**src/rtl/muldiv_hilo.sv**
```systemverilog
// HI/LO architectural registers with mult capture, mthi/mtlo, and an iterative restoring div/divu engine.
// Optional MULDIV_DZ_FLAG_EN adds a sticky div_zero status output.
module muldiv_hilo #(
  parameter int unsigned WIDTH = 32
) (
  input  logic             clk,
  input  logic             reset,
  input  logic             start_div,
  input  logic             div_signed,
  input  logic [WIDTH-1:0] a,
  input  logic [WIDTH-1:0] b,
  input  logic             hilo_we,
  input  logic [WIDTH-1:0] alu_hi,
  input  logic [WIDTH-1:0] alu_lo,
  input  logic             mthi,
  input  logic             mtlo,
  output logic             busy,
  output logic [WIDTH-1:0] hi,
  output logic [WIDTH-1:0] lo
`ifdef MULDIV_DZ_FLAG_EN
  ,
  output logic             div_zero
`endif
);

  localparam int unsigned CW = (WIDTH > 1) ? $clog2(WIDTH) : 1;

  typedef enum logic [1:0] {IDLE, DIV, FIX} state_t;

  state_t           state, state_nxt;
  logic [CW-1:0]    cnt, cnt_nxt;
  logic [WIDTH-1:0] rem, rem_nxt;
  logic [WIDTH-1:0] quo, quo_nxt;
  logic [WIDTH-1:0] dvs, dvs_nxt;
  logic [WIDTH-1:0] a_raw, a_raw_nxt;
  logic             neg_q, neg_q_nxt;
  logic             neg_r, neg_r_nxt;
  logic             dz, dz_nxt;
  logic [WIDTH-1:0] hi_nxt, lo_nxt;

  logic [WIDTH-1:0] a_mag, b_mag;
  logic [WIDTH:0]   shifted;
  logic [WIDTH-1:0] diff;
  logic             ge;

`ifdef MULDIV_DZ_FLAG_EN
  logic div_zero_nxt;
`endif

  assign busy = (state != IDLE);

  // Operand magnitudes; only signed divides with a set MSB are negated.
  assign a_mag = (div_signed && a[WIDTH-1]) ? -a : a;
  assign b_mag = (div_signed && b[WIDTH-1]) ? -b : b;

  // One restoring step: remainder < divisor keeps the true difference within WIDTH bits.
  assign shifted = {rem, quo[WIDTH-1]};
  assign ge      = (shifted >= {1'b0, dvs});
  assign diff    = shifted[WIDTH-1:0] - dvs;

  always_comb begin
    state_nxt = state;
    cnt_nxt   = cnt;
    rem_nxt   = rem;
    quo_nxt   = quo;
    dvs_nxt   = dvs;
    a_raw_nxt = a_raw;
    neg_q_nxt = neg_q;
    neg_r_nxt = neg_r;
    dz_nxt    = dz;
    hi_nxt    = hi;
    lo_nxt    = lo;
`ifdef MULDIV_DZ_FLAG_EN
    div_zero_nxt = div_zero;
`endif

    case (state)
      IDLE: begin
        if (start_div) begin
          quo_nxt   = a_mag;
          dvs_nxt   = b_mag;
          a_raw_nxt = a;
          neg_q_nxt = div_signed & (a[WIDTH-1] ^ b[WIDTH-1]);
          neg_r_nxt = div_signed & a[WIDTH-1];
          dz_nxt    = (b == '0);
          rem_nxt   = '0;
          cnt_nxt   = CW'(WIDTH - 1);
          state_nxt = DIV;
        end else if (hilo_we) begin
          hi_nxt = alu_hi;
          lo_nxt = alu_lo;
        end else begin
          if (mthi) hi_nxt = a;
          if (mtlo) lo_nxt = a;
        end
`ifdef MULDIV_DZ_FLAG_EN
        if (start_div || hilo_we || mthi || mtlo) div_zero_nxt = 1'b0;
`endif
      end

      DIV: begin
        rem_nxt = ge ? diff : shifted[WIDTH-1:0];
        quo_nxt = {quo[WIDTH-2:0], ge};
        if (cnt == '0) state_nxt = FIX;
        else           cnt_nxt   = cnt - CW'(1);
      end

      FIX: begin
        // Divide by zero bypasses sign correction entirely.
        if (dz) begin
          hi_nxt = a_raw;
          lo_nxt = '1;
        end else begin
          hi_nxt = neg_r ? -rem : rem;
          lo_nxt = neg_q ? -quo : quo;
        end
`ifdef MULDIV_DZ_FLAG_EN
        div_zero_nxt = dz;
`endif
        state_nxt = IDLE;
      end

      default: state_nxt = IDLE;
    endcase
  end

  always_ff @(posedge clk or posedge reset) begin
    if (reset) begin
      state <= IDLE;
      cnt   <= '0;
      rem   <= '0;
      quo   <= '0;
      dvs   <= '0;
      a_raw <= '0;
      neg_q <= 1'b0;
      neg_r <= 1'b0;
      dz    <= 1'b0;
      hi    <= '0;
      lo    <= '0;
`ifdef MULDIV_DZ_FLAG_EN
      div_zero <= 1'b0;
`endif
    end else begin
      state <= state_nxt;
      cnt   <= cnt_nxt;
      rem   <= rem_nxt;
      quo   <= quo_nxt;
      dvs   <= dvs_nxt;
      a_raw <= a_raw_nxt;
      neg_q <= neg_q_nxt;
      neg_r <= neg_r_nxt;
      dz    <= dz_nxt;
      hi    <= hi_nxt;
      lo    <= lo_nxt;
`ifdef MULDIV_DZ_FLAG_EN
      div_zero <= div_zero_nxt;
`endif
    end
  end

endmodule

```
**config.mk**
```make
export PLATFORM = asap7
export DESIGN_NAME = muldiv_hilo
export DESIGN_NICKNAME = d
export VERILOG_FILES = /design/src/rtl/muldiv_hilo.sv
export SDC_FILE = /design/constraint.sdc
export NUM_CORES = 1
export LEC_CHECK = 0
export BUFFER_PORTS_ARGS = -buffer_cell BUFx2_ASAP7_75t_R
export CAP_MARGIN = 20
export CORE_MARGIN = 1.2
export CORE_UTILIZATION = 55
export CORNER = TC
export CTS_CLUSTER_SIZE = 8
export DETAILED_ROUTE_END_ITERATION = 16
export HOLD_SLACK_MARGIN = 10.0
export PLACE_DENSITY = 0.78
export SYNTH_ARGS = -nofsm -noshare
export SYNTH_HDL_FRONTEND = slang
export SYNTH_SLANG_ARGS = --single-unit
```
**constraint.sdc**
```tcl
# times in ps, capacitances in fF
create_clock -name clk -period 490 [get_ports clk]
set_input_delay 0 -clock clk [delete_from_list [all_inputs] [get_ports clk]]
set_output_delay 0 -clock clk [all_outputs]
set_load 2 [all_outputs]
```
**asap7_excerpts/config.mk**
```make
# From asap7/config.mk (excerpt)
# A value set with ?= is a default, which the design's own settings replace.
export DONT_USE_CELLS          = *x1p*_ASAP7* *xp*_ASAP7*
export DONT_USE_CELLS          += SDF* ICG*
export MIN_ROUTING_LAYER       ?= M2
export MIN_CLK_ROUTING_LAYER   ?= M4
export MAX_ROUTING_LAYER       ?= M7
```
**asap7_excerpts/tech.lef**
```lef
# From asap7/lef/asap7_tech_1x_201209.lef (excerpt)
LAYER M1
  TYPE ROUTING ;
  DIRECTION VERTICAL ;
  PITCH 0.036 ;
  WIDTH 0.018 ;
END M1
LAYER M2
  TYPE ROUTING ;
  DIRECTION HORIZONTAL ;
  WIDTH 0.018 ;
  PITCH 0.045 0.036 ;
END M2
LAYER M3
  TYPE ROUTING ;
  DIRECTION VERTICAL ;
  PITCH 0.036 ;
  WIDTH 0.018 ;
END M3
LAYER M4
  TYPE ROUTING ;
  DIRECTION HORIZONTAL ;
  PITCH 0.048 ;
  WIDTH 0.024 ;
END M4
LAYER M5
  TYPE ROUTING ;
  DIRECTION VERTICAL ;
  PITCH 0.048 ;
  WIDTH 0.024 ;
END M5
LAYER M6
  TYPE ROUTING ;
  DIRECTION HORIZONTAL ;
  PITCH 0.064 ;
  WIDTH 0.032 ;
END M6
LAYER M7
  TYPE ROUTING ;
  DIRECTION VERTICAL ;
  PITCH 0.064 ;
  WIDTH 0.032 ;
  TYPE ROUTING ;
  DIRECTION VERTICAL ;
END M7
# From asap7/lef/asap7sc7p5t_28_R_1x_220121a.lef (excerpt)
SITE asap7sc7p5t
  CLASS CORE ;
  SIZE 0.054 BY 0.270 ;
END asap7sc7p5t
```
**asap7_excerpts/setRC.tcl**
```tcl
# From asap7/setRC.tcl (excerpt)
# Resistance in kohm and capacitance in fF, per um of wire. Final timing uses extracted values instead.
set_layer_rc -layer M2 -resistance 4.62311E-02 -capacitance 1.84542E-01
set_layer_rc -layer M3 -resistance 3.63251E-02 -capacitance 1.53955E-01
set_layer_rc -layer M4 -resistance 2.03083E-02 -capacitance 1.89434E-01
set_layer_rc -layer M5 -resistance 1.93005E-02 -capacitance 1.71593E-01
set_layer_rc -layer M6 -resistance 1.18619E-02 -capacitance 1.76146E-01
set_layer_rc -layer M7 -resistance 1.25311E-02 -capacitance 1.47030E-01
set_wire_rc -signal -resistance 3.23151E-02 -capacitance 1.73323E-01
set_wire_rc -clock -resistance 5.13971E-02 -capacitance 1.44549E-01
```
**asap7_excerpts/cells.lib**
```liberty
/* Excerpt of the cell library that the flow read, with its values unchanged. Cells: for some kinds
   of gate, the type with the most instances after synthesis of run 1. Some cells of the worst setup
   path after layout of run 1 are included. Delay tables are given for some arcs of that path, cut
   to the rows and columns near its slews and loads. Of an arc's conditions, only those that set its
   delay on the path are kept. Units and nominal conditions, the same in each file, are given once.
   Everything else is left out. */
/* asap7/lib/NLDM/asap7sc7p5t_AO_RVT_TT_nldm_211120.lib.gz */
library (asap7sc7p5t_AO_RVT_TT_nldm_211120) {
  delay_model : table_lookup;
  capacitive_load_unit (1,ff);
  leakage_power_unit : "1pW";
  time_unit : "1ps";
  voltage_unit : "1V";
  nom_temperature : 25;
  nom_voltage : 0.7;
  operating_conditions (PVT_0P7V_25C) {
    process : 1;
    temperature : 25;
    voltage : 0.7;
  }
  lu_table_template (delay_template_7x7_x1) {
    variable_1 : input_net_transition;
    variable_2 : total_output_net_capacitance;
  }
  cell (AO21x1_ASAP7_75t_R) {
    area : 0.08748;
    leakage_power () {
      value : 121.333;
    }
    pin (Y) {
      direction : output;
      function : "(A1 * A2) + (B)";
      timing () {
        related_pin : "A2";
        timing_sense : positive_unate;
        timing_type : combinational;
        cell_rise (delay_template_7x7_x1) {
          index_1 ("5, 10, 20, 40, 80");
          index_2 ("0.72, 1.44");
          values ( \
            "16.8038, 20.1051", \
            "18.3292, 21.6238", \
            "21.2231, 24.5057", \
            "25.2341, 28.6033", \
            "30.7877, 34.2057" \
          );
        }
      }
    }
    pin (A1) {
      direction : input;
      capacitance : 0.556025;
    }
    pin (A2) {
      direction : input;
      capacitance : 0.57002;
    }
    pin (B) {
      direction : input;
      capacitance : 0.570737;
    }
  }
}
/* asap7/lib/NLDM/asap7sc7p5t_INVBUF_RVT_TT_nldm_220122.lib.gz */
library (asap7sc7p5t_INVBUF_RVT_TT_nldm_211120) {
  lu_table_template (delay_template_7x7_x1) {
    variable_1 : input_net_transition;
    variable_2 : total_output_net_capacitance;
  }
  cell (BUFx2_ASAP7_75t_R) {
    area : 0.0729;
    pin (Y) {
      direction : output;
      function : "A";
      timing () {
        related_pin : "A";
        timing_sense : positive_unate;
        timing_type : combinational;
        cell_rise (delay_template_7x7_x1) {
          index_1 ("10, 20");
          index_2 ("1.44, 2.88, 5.76");
          values ( \
            "18.9382, 22.2233, 28.3809", \
            "22.2077, 25.515, 31.5351" \
          );
        }
      }
    }
    pin (A) {
      direction : input;
      capacitance : 0.534279;
    }
  }
  cell (INVx1_ASAP7_75t_R) {
    area : 0.04374;
    leakage_power () {
      value : 51.1588;
    }
    pin (Y) {
      direction : output;
      function : "!A";
    }
    pin (A) {
      direction : input;
      capacitance : 0.619928;
    }
  }
}
/* asap7/lib/NLDM/asap7sc7p5t_OA_RVT_TT_nldm_211120.lib.gz */
library (asap7sc7p5t_OA_RVT_TT_nldm_211120) {
  lu_table_template (delay_template_7x7_x1) {
    variable_1 : input_net_transition;
    variable_2 : total_output_net_capacitance;
  }
  cell (OA21x2_ASAP7_75t_R) {
    area : 0.10206;
    leakage_power () {
      value : 177.822;
    }
    pin (Y) {
      direction : output;
      function : "(A1 * B) + (A2 * B)";
      timing () {
        related_pin : "B";
        timing_sense : positive_unate;
        timing_type : combinational;
        when : "(A1 * !A2)";
        cell_rise (delay_template_7x7_x1) {
          index_1 ("10, 20, 40");
          index_2 ("1.44, 2.88");
          values ( \
            "22.9436, 26.6196", \
            "25.2324, 28.9025", \
            "29.2952, 33.0099" \
          );
        }
      }
    }
    pin (A1) {
      direction : input;
      capacitance : 0.554684;
    }
    pin (A2) {
      direction : input;
      capacitance : 0.584891;
    }
    pin (B) {
      direction : input;
      capacitance : 0.572654;
    }
  }
}
/* asap7/lib/NLDM/asap7sc7p5t_SEQ_RVT_TT_nldm_220123.lib */
library (asap7sc7p5t_SEQ_RVT_TT_nldm_220123) {
  lu_table_template (delay_template_7x7) {
    variable_1 : input_net_transition;
    variable_2 : total_output_net_capacitance;
  }
  cell (DFFASRHQNx1_ASAP7_75t_R) {
    area : 0.37908;
    leakage_power () {
      value : 288.555;
    }
    pin (QN) {
      direction : output;
      function : "IQN";
      timing () {
        related_pin : "CLK";
        timing_sense : non_unate;
        timing_type : rising_edge;
        cell_rise (delay_template_7x7) {
          index_1 ("5, 10, 20");
          index_2 ("5.76, 11.52, 23.04");
          values ( \
            "79.1087, 103.387, 149.391", \
            "80.8384, 105.117, 151.12", \
            "84.197, 108.496, 154.343" \
          );
        }
      }
    }
    pin (CLK) {
      direction : input;
      capacitance : 0.462899;
    }
    pin (D) {
      direction : input;
      capacitance : 0.561679;
    }
    pin (RESETN) {
      direction : input;
      capacitance : 0.73979;
    }
    pin (SETN) {
      direction : input;
      capacitance : 1.07945;
    }
    ff (IQN,IQNN) {
      clear : "!SETN";
      clocked_on : "CLK";
      next_state : "!D";
      preset : "!RESETN";
    }
  }
}
/* asap7/lib/NLDM/asap7sc7p5t_SIMPLE_RVT_TT_nldm_211120.lib.gz */
library (asap7sc7p5t_SIMPLE_RVT_TT_nldm_211120) {
  lu_table_template (delay_template_7x7_x1) {
    variable_1 : input_net_transition;
    variable_2 : total_output_net_capacitance;
  }
  cell (AND3x1_ASAP7_75t_R) {
    area : 0.08748;
    pin (Y) {
      direction : output;
      function : "(A * B * C)";
      timing () {
        related_pin : "B";
        timing_sense : positive_unate;
        timing_type : combinational;
        cell_rise (delay_template_7x7_x1) {
          index_1 ("20, 40, 80");
          index_2 ("2.88, 5.76");
          values ( \
            "36.5231, 48.3377", \
            "40.6426, 52.5282", \
            "46.6283, 58.6928" \
          );
        }
      }
      timing () {
        related_pin : "C";
        timing_sense : positive_unate;
        timing_type : combinational;
        cell_rise (delay_template_7x7_x1) {
          index_1 ("10, 20, 40");
          index_2 ("1.44, 2.88, 5.76");
          values ( \
            "28.0267, 34.4878, 46.3021", \
            "29.7683, 36.2138, 48.0218", \
            "32.7618, 39.3041, 51.1692" \
          );
        }
      }
    }
    pin (A) {
      direction : input;
      capacitance : 0.589755;
    }
    pin (B) {
      direction : input;
      capacitance : 0.553015;
    }
    pin (C) {
      direction : input;
      capacitance : 0.55229;
    }
  }
  cell (XNOR2x2_ASAP7_75t_R) {
    area : 0.16038;
    leakage_power () {
      value : 236.537;
    }
    pin (Y) {
      direction : output;
      function : "(A * B) + (!A * !B)";
      timing () {
        related_pin : "B";
        timing_sense : positive_unate;
        timing_type : combinational;
        when : "A";
        cell_rise (delay_template_7x7_x1) {
          index_1 ("10, 20, 40");
          index_2 ("1.44, 2.88");
          values ( \
            "23.8582, 27.6292", \
            "27.1661, 30.9165", \
            "33.0188, 36.8211" \
          );
        }
      }
    }
    pin (A) {
      direction : input;
      capacitance : 0.972655;
    }
    pin (B) {
      direction : input;
      capacitance : 0.940348;
    }
  }
}
```
# [Use of the excerpt's cells after synthesis of run 1]
[synth_cell_usage] cell="AO21x1" count=223 total_area_um2=19.508
[synth_cell_usage] cell="DFFASRHQNx1" count=202 total_area_um2=76.574
[synth_cell_usage] cell="OA21x2" count=154 total_area_um2=15.717
[synth_cell_usage] cell="INVx1" count=151 total_area_um2=6.605
[synth_cell_usage] cell="XNOR2x2" count=127 total_area_um2=20.368
[synth_cell_usage] cell="BUFx2" count=122 total_area_um2=8.894
[synth_cell_usage] cell="AND3x1" count=64 total_area_um2=5.599
[synth_cell_usage] cell="other types (31)" count=742 total_area_um2=81.925
[synth_cell_usage] cell="total" count=1785 total_area_um2=235.190

# [Worst setup path after layout of run 1, arc by arc]
# Loads are pin plus wire capacitance. Wire resistance can move a delay away from a plain table lookup.
[layout_launch] kind="reg2reg" launch_clk_at_ps=109.0
[layout_arcs] cell="DFFASRHQNx1" pins="CLK to QN" edges="rise to rise" input_wire_delay_ps=0.0 input_slew_ps=14.8 fanout=8 load_cap_fF=7.82 arc_delay_ps=90.6 out_arrival_ps=199.5
[layout_arcs] cell="AND5x1" pins="C to Y" edges="rise to rise" input_wire_delay_ps=1.3 input_slew_ps=83.6 fanout=4 load_cap_fF=3.49 arc_delay_ps=62.8 out_arrival_ps=263.6
[layout_arcs] cell="AND3x1" pins="B to Y" edges="rise to rise" input_wire_delay_ps=0.6 input_slew_ps=41.5 fanout=7 load_cap_fF=5.16 arc_delay_ps=49.7 out_arrival_ps=313.9
[layout_arcs] cell="AND4x1" pins="B to Y" edges="rise to rise" input_wire_delay_ps=1.2 input_slew_ps=52.9 fanout=3 load_cap_fF=2.64 arc_delay_ps=47.5 out_arrival_ps=362.6
[layout_arcs] cell="AND3x1" pins="B to Y" edges="rise to rise" input_wire_delay_ps=0.6 input_slew_ps=32.9 fanout=4 load_cap_fF=3.27 arc_delay_ps=40.5 out_arrival_ps=403.7
[layout_arcs] cell="AND3x1" pins="C to Y" edges="rise to rise" input_wire_delay_ps=0.6 input_slew_ps=36.0 fanout=5 load_cap_fF=3.79 arc_delay_ps=42.3 out_arrival_ps=446.7
[layout_arcs] cell="AO21x1" pins="A2 to Y" edges="rise to rise" input_wire_delay_ps=0.4 input_slew_ps=40.7 fanout=1 load_cap_fF=1.04 arc_delay_ps=26.8 out_arrival_ps=473.9
[layout_arcs] cell="XNOR2x2" pins="B to Y" edges="rise to rise" input_wire_delay_ps=0.1 input_slew_ps=14.4 fanout=1 load_cap_fF=0.64 arc_delay_ps=23.2 out_arrival_ps=497.2
[layout_arcs] cell="AO21x1" pins="A2 to Y" edges="rise to rise" input_wire_delay_ps=0.0 input_slew_ps=9.7 fanout=1 load_cap_fF=0.70 arc_delay_ps=18.1 out_arrival_ps=515.3
[layout_arcs] cell="OA21x2" pins="B to Y" edges="rise to rise" input_wire_delay_ps=0.1 input_slew_ps=12.2 fanout=1 load_cap_fF=0.60 arc_delay_ps=21.3 out_arrival_ps=536.6
[layout_arcs] cell="BUFx2" pins="A to Y" edges="rise to rise" input_wire_delay_ps=0.0 input_slew_ps=12.8 fanout=1 load_cap_fF=0.64 arc_delay_ps=18.0 out_arrival_ps=554.7
[layout_path_end] arrival_time_ps=554.8 t_required_ps=573.8 path_slack_ps=19.1

==> results_dict.tcl, run 1 <==
set metrics [dict create \
    final.setup_skew_ps 11.56 \
    postPlaceCellArea_um2 258.6 \
    multiInputGateArea_um2 143.1 \
    firstDrtPassIters 5 \
    drive_above_1_share_pct 52.71 \
    hold_buffers 463 \
    ant_nets 0 \
    hold_viol 0 \
    drt_iter0_drc 691 \
    tns_ps 0 \
    synth-warning-count 1 \
    worstSetupPathType "reg2reg" \
    fmax_ghz 2.123 \
    path_max_fanout 8 \
    drt_wl_total_um 7435 \
    hold_path.class "in2reg" \
    crit_path_start_kind "register" \
    start_util_pct 55.56 \
    io_buffers 199 \
    fillerInstances 1833 \
    clk_latency_ps 110 \
    grt_max_degree 138 \
    failed_checks "max-slew violations" \
    area_growth_syn_to_layout_pct 31.58 \
    clock_path_buffers 3 \
    dpl.hpwl_um 4658 \
    max-cap-violations 0 \
    utilization_pct 73.11 \
    cts_tree "built" \
    clock-sinks 202 \
    yosys.cell_types.count 38 \
    end_kind "register" \
    dr_total_vias 22915 \
    relSlewSlack_pct -18.91 \
    ios 200 \
    rows 76 \
    p_per_area_nw_per_um2 14200 \
    setup_viol 0 \
    clk_pin_slew_worst_paths_ps 15 \
    drc 0 \
    dieArea_um2 532.6 \
    rsz0062_at_grt "no" \
    worst_pin_slew_ps 380.5 \
    synthFlopType "DFFASRHQNx1" \
    post-cts-setup-buffers 0 \
    synthCells 1785 \
    leakagePower_nw 231.4 \
    synthArstFlopShare_pct 100.0 \
    register_area_um2 76.57 \
    netlist.area_leader.share_pct 32.56 \
    coreArea_um2 423.3 \
    cts_root_buf "BUFx4" \
    min_period_over_period_pct 96.11 \
    arrival_ps 555 \
    yosysSeqAreaShare_pct 32.56 \
    worstPathRequired_ps 574 \
    grt_pass1_wl_um 10480 \
    synthesis.area_um2 235.2 \
    avgSynthCellArea_um2 0.1318 \
    overflow 0 \
    die_width_um 23.08 \
    grt_pass1_vias 19564 \
    report.final.slew_viol_count 48 \
    avgViaCountPerCell 7.853 \
    cts_max_level 1 \
    fin_area_um2 309.5 \
    wl_per_cell_um 2.548 \
    yosysTopAreaCell "DFFASRHQNx1" \
    fp.dieH_um 23.08 \
    gp_congestion 0.6118 \
    nets 2898 \
    status "finished with violations" \
    ir_drop_mv 5.533 \
    ys_ff_latch 202 \
    cts_buffers 29 \
    stdcell_count 2918 \
    grt_usage_pct 15.22 \
    placed_cells 2261 \
    antenna_cells 0 \
    synth_area_leaders "DFFASRHQNx1 33%, XNOR2x2 8.7%, AO21x1 8.3%" \
    fin_crit_ps 470.9 \
]
logic make-up after synthesis:
group	after synthesis	share of synthesized area (%)
adder cells (fa/ha/maj)	5	0.3100
other	1	0.01860
buffers and inverters	273	6.590
AND/OR/NAND/NOR	506	19.49
AO/OA/AOI/OAI	632	29.71
XOR/XNOR	166	11.32
flip-flops	202	32.56
layout by cell type (no fill, tap or decap), types with 18 or more instances in the layout:
master       netlist  layout
AO221x1           18      18
DFFASRHQNx1      202     202
INVx1            151     150
AO32x1            46      46
AND2x2           103     103
XOR2x2            39      39
BUFx8              0      28
BUFx3              0      40
OR3x1             68      68
XNOR2x2          127     127
NOR2x1            58      58
BUFx2            122     824
OA21x2           154     154
AOI21x1           19      19
OAI21x1           56      56
OA211x2           39      39
NAND2x1          109     109
AO21x1           223     223
AND4x1            28      28
AND3x1            64      64
TIEHIx1            1     202
OR2x2             39      39
path summary, 6_finish.rpt:
path                            slack, ps               start                   end  cells past startpoint
min in group asynchronous              20               reset    hi[18]$_DFFE_PP0P_                      9
max in group asynchronous             337               reset  a_raw[4]$_DFFE_PP0P_                      9
worst max-delay path                   19  rem[2]$_DFFE_PP0P_    hi[26]$_DFFE_PP0P_                     10
worst min register to register         57  cnt[2]$_DFFE_PP0P_    cnt[2]$_DFFE_PP0P_                      1
worst min-delay path                   12                b[3]    dvs[3]$_DFFE_PP0P_                      8
worst max register to register         19  rem[2]$_DFFE_PP0P_    hi[26]$_DFFE_PP0P_                     10
stage by stage:
stage / hold WS (ps) / total power [mW] / setup WS, ps
3_5_place_dp: 30.40 / 3.710 / 30.54
2_1_floorplan: 9.661 / 3.326 / 55.64
5_1_grt: 9.956 / 4.519 / 10.89
6_report: 11.51 / 4.396 / 19.07
4_1_cts: -44.58 / 4.281 / 33.27
3_3_place_gp: 29.43 / 3.676 / 34.62
flip-flops by register name (all words and copies together), names as in the netlist:
| register | cells |
|---|---|
| quo | 32 |
| a_raw | 32 |
| dz | 1 |
| neg_r | 1 |
| dvs | 32 |
| state | 2 |
| cnt | 5 |
| lo | 32 |
| neg_q | 1 |
| hi | 32 |
| rem | 32 |
cell type report:
class                   count  share of cell area, %
multi-input cells        1309                  46.23
flip-flops and latches    202                  24.74
repair buffers            867                  20.82
tie cells                 202                  2.855
inverters                 151                  2.153
clock buffers              34                  1.720
well taps                 152                  1.432
clock inverters             1                0.03769
critical path, stage by stage (launching register included):
cell         delay [ps]
DFFASRHQNx1          91
AND5x1               63
AND3x1               50
AND4x1               48
AND3x1               41
AND3x1               42
AO21x1               27
XNOR2x2              23
AO21x1               18
OA21x2               21
BUFx2                18
layer usage:
| layer | GRT usage, % | wire length [um] |
|---|---|---|
| M5 | 4.370 | 327 |
| M7 | 0 | 6 |
| M3 | 31.92 | 3775 |
| M6 | 0 | 9 |
| M2 | 33.52 | 2066 |
| M4 | 4.421 | 1249 |
cells in the mapped netlist (2+ instances only):
master	n
XOR2x2	39
OA222x2	15
OA21x2	154
AND2x2	103
AO211x2	9
OR3x1	68
OA31x2	2
XNOR2x2	127
NOR3x1	3
AO21x1	223
AND4x1	28
AND5x1	10
NAND3x1	3
OR2x2	39
AO221x1	18
NOR2x1	58
AO32x1	46
NAND2x1	109
AO22x1	13
INVx1	151
AOI21x1	19
AOI221x1	3
AO31x2	4
OR5x1	9
OA211x2	39
DFFASRHQNx1	202
BUFx2	122
OA22x2	17
AND3x1	64
OR4x1	12
OAI21x1	56
AOI211x1	11
MAJx2	4
power breakdown:
group | switching [mW] | leakage (nW) | total [mW] | internal [mW]
Combinational | 1.28 | 188 | 2.84 | 1.56
Sequential | 0.306 | 36.5 | 1.17 | 0.868
Clock | 0.181 | 7.23 | 0.387 | 0.206
Total | 1.77 | 231 | 4.40 | 2.63
Power figures use the tool's default switching activity.
==> run 2: changes to the inputs <==
Settings changed: CORE_ASPECT_RATIO from default to 1.5.
==> run 2 against run 1 <==
The run now ends clean. Die area grew 0.39%. Sequential share of layout area is 0.19 points higher. Sequential power is essentially flat. Global-route usage fell by 1.2 points. Sequential cell count is the same. Count of clock-buffer cells in the layout shrank 5. Worst setup slack worse by 4.8 ps. Maximum frequency fell by 1.0%. Critical path depth unchanged. Routed wire length is 11% lower. Non-clock buffer count shrank 92. Clock power increased by 55%. Critical path type unchanged. Critical endpoint is now rem[27]$_DFFE_PP0P_. Largest cell class unchanged. Highest routed layer is now M6.
==> results_dict.tcl, run 2 (synthesis gave the netlist of run 1 again) <==
set metrics [dict create \
    clk_pin_slew_worst_paths_ps 11 \
    avgViaCountPerCell 7.474 \
    ant_nets 0 \
    start_util_pct 55.77 \
    rsz0062_at_grt "no" \
    utilization_pct 72.82 \
    grt_pass1_vias 19278 \
    max_stage_delay_ps 81 \
    crit_chain "INVx1, OR3x1, OA221x2, OR3x1, AND3x1, OA21x2, NOR2x1, BUFx3, AO211x2, AO32x1" \
    ios 200 \
    antenna_cells 0 \
    grt_usage_pct 14.01 \
    crit_slowest_cell "DFFASRHQNx1" \
    worstRegToRegCells 10 \
    p_per_area_nw_per_um2 14700 \
    cts_tree "built" \
    drt_iter0_drc 564 \
    final_common_cell "BUFx2" \
    area_growth_syn_to_layout_pct 30.56 \
    wl_per_cell_um 2.307 \
    path_max_fanout 23 \
    status "completed" \
    whs_ps 11.81 \
    hold_viol 0 \
    cts_max_level 1 \
    crit_path_start_kind "register" \
    io_buffers 199 \
    grt_pass1_wl_um 9786 \
    holdPathStages 7 \
    cts_resized 0 \
    ir_drop_mv 5.294 \
    rows 93 \
    drt_wl_total_um 6589 \
    firstDrtPassIters 6 \
    dpl.hpwl_um 4337 \
    wl_m2_um 1954 \
    m4RoutedLength_um 897 \
    setup_viol 0 \
    drive_above_1_share_pct 51.01 \
    worstPathRequired_ps 566 \
    worst_pin_slew_ps 253.4 \
    reg2reg_from "quo[31]$_DFFE_PP0P_" \
    nets 2806 \
    min_period_over_period_pct 97.08 \
    final_cell_mix "734 x BUFx2, 223 x AO21x1, 202 x DFFASRHQNx1, 202 x TIEHIx1, 154 x OA21x2" \
    tns_ps 0 \
    gp_congestion 0.6037 \
    report.final.slew_viol_count 0 \
    dr_wl_m3_um 3483 \
    grt_max_degree 101 \
    clk_latency_ps 99 \
    hp-start "b[14]" \
    max-cap-violations 0 \
    reg2reg_slack_ps 14 \
    fin_crit_ps 475.7 \
    drc 0 \
    final.setup_skew_ps 11.12 \
    crit_top_cell "OR3x1" \
    worstSetupPathType "reg2reg" \
    worst_slack_ps 14.29 \
    relSlewSlack_pct 20.83 \
    clock-sinks 202 \
    cts_root_buf "BUFx8" \
    reg2reg_to "rem[27]$_DFFE_PP0P_" \
    clock_path_buffers 3 \
    dieArea_um2 534.7 \
    coreArea_um2 421.7 \
    arrival_ps 552 \
    post-place-ws_ps 20.21 \
    die_width_um 19.28 \
    fp.dieH_um 27.73 \
    leakagePower_nw 230.6 \
    dr_total_vias 21346 \
    overflow 0 \
    min_to "dvs[14]$_DFFE_PP0P_" \
    fmax_ghz 2.102 \
    hold_path.class "in2reg" \
    end_kind "register" \
    cts_buffers 29 \
]
[run 2: cell types whose count changed in the layout (fill, tap and decap cells not counted), sizes merged]
cell  previous run  this run
INV            152       153
BUF            901       804
[run 2: how the worst max path moves through the flow]
stage	start	slack (ps)	cells past startpoint	endpoint
floorplan	b[4]	56	9	dvs[28]$_DFFE_PP0P_
global placement	quo[31]$_DFFE_PP0P_	23	10	rem[27]$_DFFE_PP0P_
detailed placement	quo[31]$_DFFE_PP0P_	20	10	rem[27]$_DFFE_PP0P_
CTS	quo[31]$_DFFE_PP0P_	21	10	rem[27]$_DFFE_PP0P_
global route	quo[31]$_DFFE_PP0P_	6	10	rem[27]$_DFFE_PP0P_
finish	quo[31]$_DFFE_PP0P_	14	10	rem[27]$_DFFE_PP0P_
[run 2: per-stage QoR]
stage	std cells	instance area [um2]	total power, mW
2_1_floorplan	1986	244.0	3.326
3_3_place_gp	2290	259.0	3.637
3_5_place_dp	2290	259.0	3.671
4_1_cts	2786	302.0	4.451
5_1_grt	2856	307.1	4.648
6_report	2856	307.1	4.515
[run 2: worst max-delay path: cells and delay by family (launching register included)]
family	cells	cell delay [ps]
and+or+nand+nor	4	137
buffers and inverters	2	92
DFF	1	81
AOI/OAI and AO/OA	4	135
[run 2: area by class of cell]
class / instances / area, um2
Clock buffer: 29 / 8.865
Clock inverter: 2 / 0.2479
Fill cell: 1875 / 114.6
Inverter: 151 / 6.663
Multi-Input combinational cell: 1309 / 143.1
Sequential cell: 202 / 76.57
Tap cell: 186 / 5.424
Tie cell: 202 / 8.835
Timing Repair Buffer: 775 / 57.39
[run 2: layer usage]
layer / global-route usage (%) / share of wire [%] / vias to the layer above
M7: 0 / 0 / -
M6: 0 / 0.061 / 0
M5: 3.347 / 3.8 / 8
M4: 2.786 / 14 / 231
M3: 31.98 / 53 / 1774
M2: 29.57 / 30 / 11495
M1: - / - / 7838
[run 2: what timing repair did]
item / in CTS / in global routing
setup buffers: 0 / 0
hold buffers: 465 / 70
endpoints found under the hold margin: 357 / 49
[run 2: report_power, final]
group / total, mW / internal, mW / switching, mW
logic: 2.75 / 1.52 / 1.22
clock network: 0.599 / 0.384 / 0.214
registers: 1.17 / 0.870 / 0.299
total: 4.52 / 2.78 / 1.74
==> run 3: changes to the inputs <==
Settings changed: RECOVER_POWER from default to 50.
==> run 3 against run 2 <==
The flow now finishes with violations (max-slew violations). Register-to-register slack barely moved. Final cell count did not move. Sequential share of layout area barely moved. Combinational power barely moved. Critical path type unchanged. Largest cell class unchanged. Largest power group unchanged. Highest routed layer unchanged.
==> results_dict.tcl, run 3 (synthesis gave the netlist of run 1 again) <==
set metrics [dict create \
    status "finished with violations" \
    failed_checks "max-slew violations" \
    clock-sinks 202 \
    final_common_cell "BUFx2" \
    final.setup_skew_ps 11.36 \
    drive_above_1_share_pct 50.97 \
    ir_drop_mv 5.285 \
    drt_wl_total_um 6603 \
    grt_pass1_wl_um 9786 \
    antenna_cells 0 \
    tns_ps 0 \
    worstSetupPathType "reg2reg" \
    reg2reg_slack_ps 14 \
    path_buf_inv 2 \
    crit_chain "INVx1, OR3x1, OA221x2, OR3x1, AND3x1, OA21x2, NOR2x1, BUFx3, AO211x2, AO32x1" \
    whs_ps 11.87 \
    fmax_ghz 2.102 \
    hold_path.class "in2reg" \
    crit_slowest_cell "DFFASRHQNx1" \
    report.final.slew_viol_count 101 \
    grt_pass1_vias 19278 \
    worst_pin_slew_ps 461.0 \
    rsz0062_at_grt "no" \
    crit_path_start_kind "register" \
    arrival_ps 552 \
    drc 0 \
    cts_tree "built" \
    relSlewSlack_pct -44.07 \
    wl_per_cell_um 2.312 \
    max-cap-violations 0 \
    final_cell_mix "736 x BUFx2, 223 x AO21x1, 202 x DFFASRHQNx1, 202 x TIEHIx1, 154 x OA21x2" \
    hold_viol 0 \
    seq_power_share_pct 25.9 \
    dieArea_um2 534.7 \
    clock_path_buffers 3 \
    pwr-share-comb_pct 60.8 \
    fin_crit_ps 475.7 \
    crit_top_cell "OR3x1" \
    leakagePower_nw 230.3 \
    cts_resized 0 \
    grt_usage_pct 14.01 \
    avgViaCountPerCell 7.500 \
    setup_viol 0 \
    dr_total_vias 21421 \
    cts_max_level 1 \
    die_width_um 19.28 \
    fp.dieH_um 27.73 \
    rows 93 \
    dpl.hpwl_um 4337 \
    gp_congestion 0.6037 \
    cts_root_buf "BUFx8" \
    end_kind "register" \
    drt_iter0_drc 559 \
    overflow 0 \
    area_growth_syn_to_layout_pct 30.50 \
    pwr-share-clk_pct 13.3 \
    p_per_area_nw_per_um2 14710 \
    p_int_mw 2.777 \
    clk_pin_slew_worst_paths_ps 11 \
    clk_latency_ps 99 \
    power.switching_mw 1.738 \
    coreArea_um2 421.7 \
    io_buffers 199 \
    firstDrtPassIters 6 \
    nets 2806 \
    crit_family "simple AND/OR/NAND/NOR gates" \
    grt_max_degree 101 \
    ios 200 \
    ant_nets 0 \
    cts_buffers 29 \
    max_stage_delay_ps 81 \
    start_util_pct 55.77 \
    sw_frac_of_total_pct 38.49 \
    worstPathRequired_ps 566 \
    min_period_over_period_pct 97.09 \
    path_max_fanout 23 \
]
[run 3: power groups by stage]
stage | clock network [mW] | logic (mW) | registers, mW
floorplan | 0 | 2.24 | 1.09
global placement | 0 | 2.48 | 1.16
detailed placement | 0 | 2.50 | 1.17
CTS | 0.601 | 2.69 | 1.16
global route | 0.618 | 2.84 | 1.19
finish | 0.599 | 2.75 | 1.17
[run 3: repair_timing]
| action | in CTS | in global routing |
|---|---|---|
| endpoints found under the hold margin | 357 | 49 |
| setup buffers | 0 | 0 |
| hold buffers | 465 | 70 |
[run 3: through the flow]
| step | util, % | setup slack, ps | power [mW] | instances | area, um2 |
|---|---|---|---|---|---|
| 6_report | 72.78 | 14.27 | 4.516 | 2856 | 306.9 |
| 5_1_grt | 72.78 | 5.893 | 4.648 | 2856 | 306.9 |
| 4_1_cts | 71.61 | 20.86 | 4.451 | 2786 | 302.0 |
| 3_5_place_dp | 61.41 | 20.21 | 3.671 | 2290 | 259.0 |
| 3_3_place_gp | 61.41 | 22.52 | 3.637 | 2290 | 259.0 |
| 2_1_floorplan | - | 55.64 | 3.326 | 1986 | 244.0 |
[run 3: tightest hold or removal path, stage by stage]
cell,delay [ps]
BUFx2,13
BUFx2,15
BUFx2,16
BUFx2,21
AND4x1,29
AOI211x1,10
BUFx2,18
[run 3: path summary, 6_finish.rpt]
kind | startpoint | end | cells after the start
min in group asynchronous | reset | lo[28]$_DFFE_PP0P_ | 7
worst min register to register | hi[8]$_DFFE_PP0P_ | hi[8]$_DFFE_PP0P_ | 1
worst min-delay path | b[14] | dvs[14]$_DFFE_PP0P_ | 7
max in group asynchronous | reset | dvs[9]$_DFFE_PP0P_ | 7
worst max-delay path | quo[31]$_DFFE_PP0P_ | rem[27]$_DFFE_PP0P_ | 10
worst max register to register | quo[31]$_DFFE_PP0P_ | rem[27]$_DFFE_PP0P_ | 10
[run 3: cell type report]
type,count,area [um2]
Clock inverter,2,0.2479
Fill cell,1878,114.8
Timing Repair Buffer,775,57.30
Inverter,151,6.605
Clock buffer,29,8.865
Tap cell,186,5.424
Multi-Input combinational cell,1309,143.1
Tie cell,202,8.835
Sequential cell,202,76.57
[run 3: per-layer routing]
layer	vias to the layer above	track usage, %	routed length, um
M4	234	2.786	899
M2	11502	29.57	1957
M5	6	3.347	247
M1	7838	-	-
M6	0	0	4
M3	1841	31.98	3494
M7	-	0	0
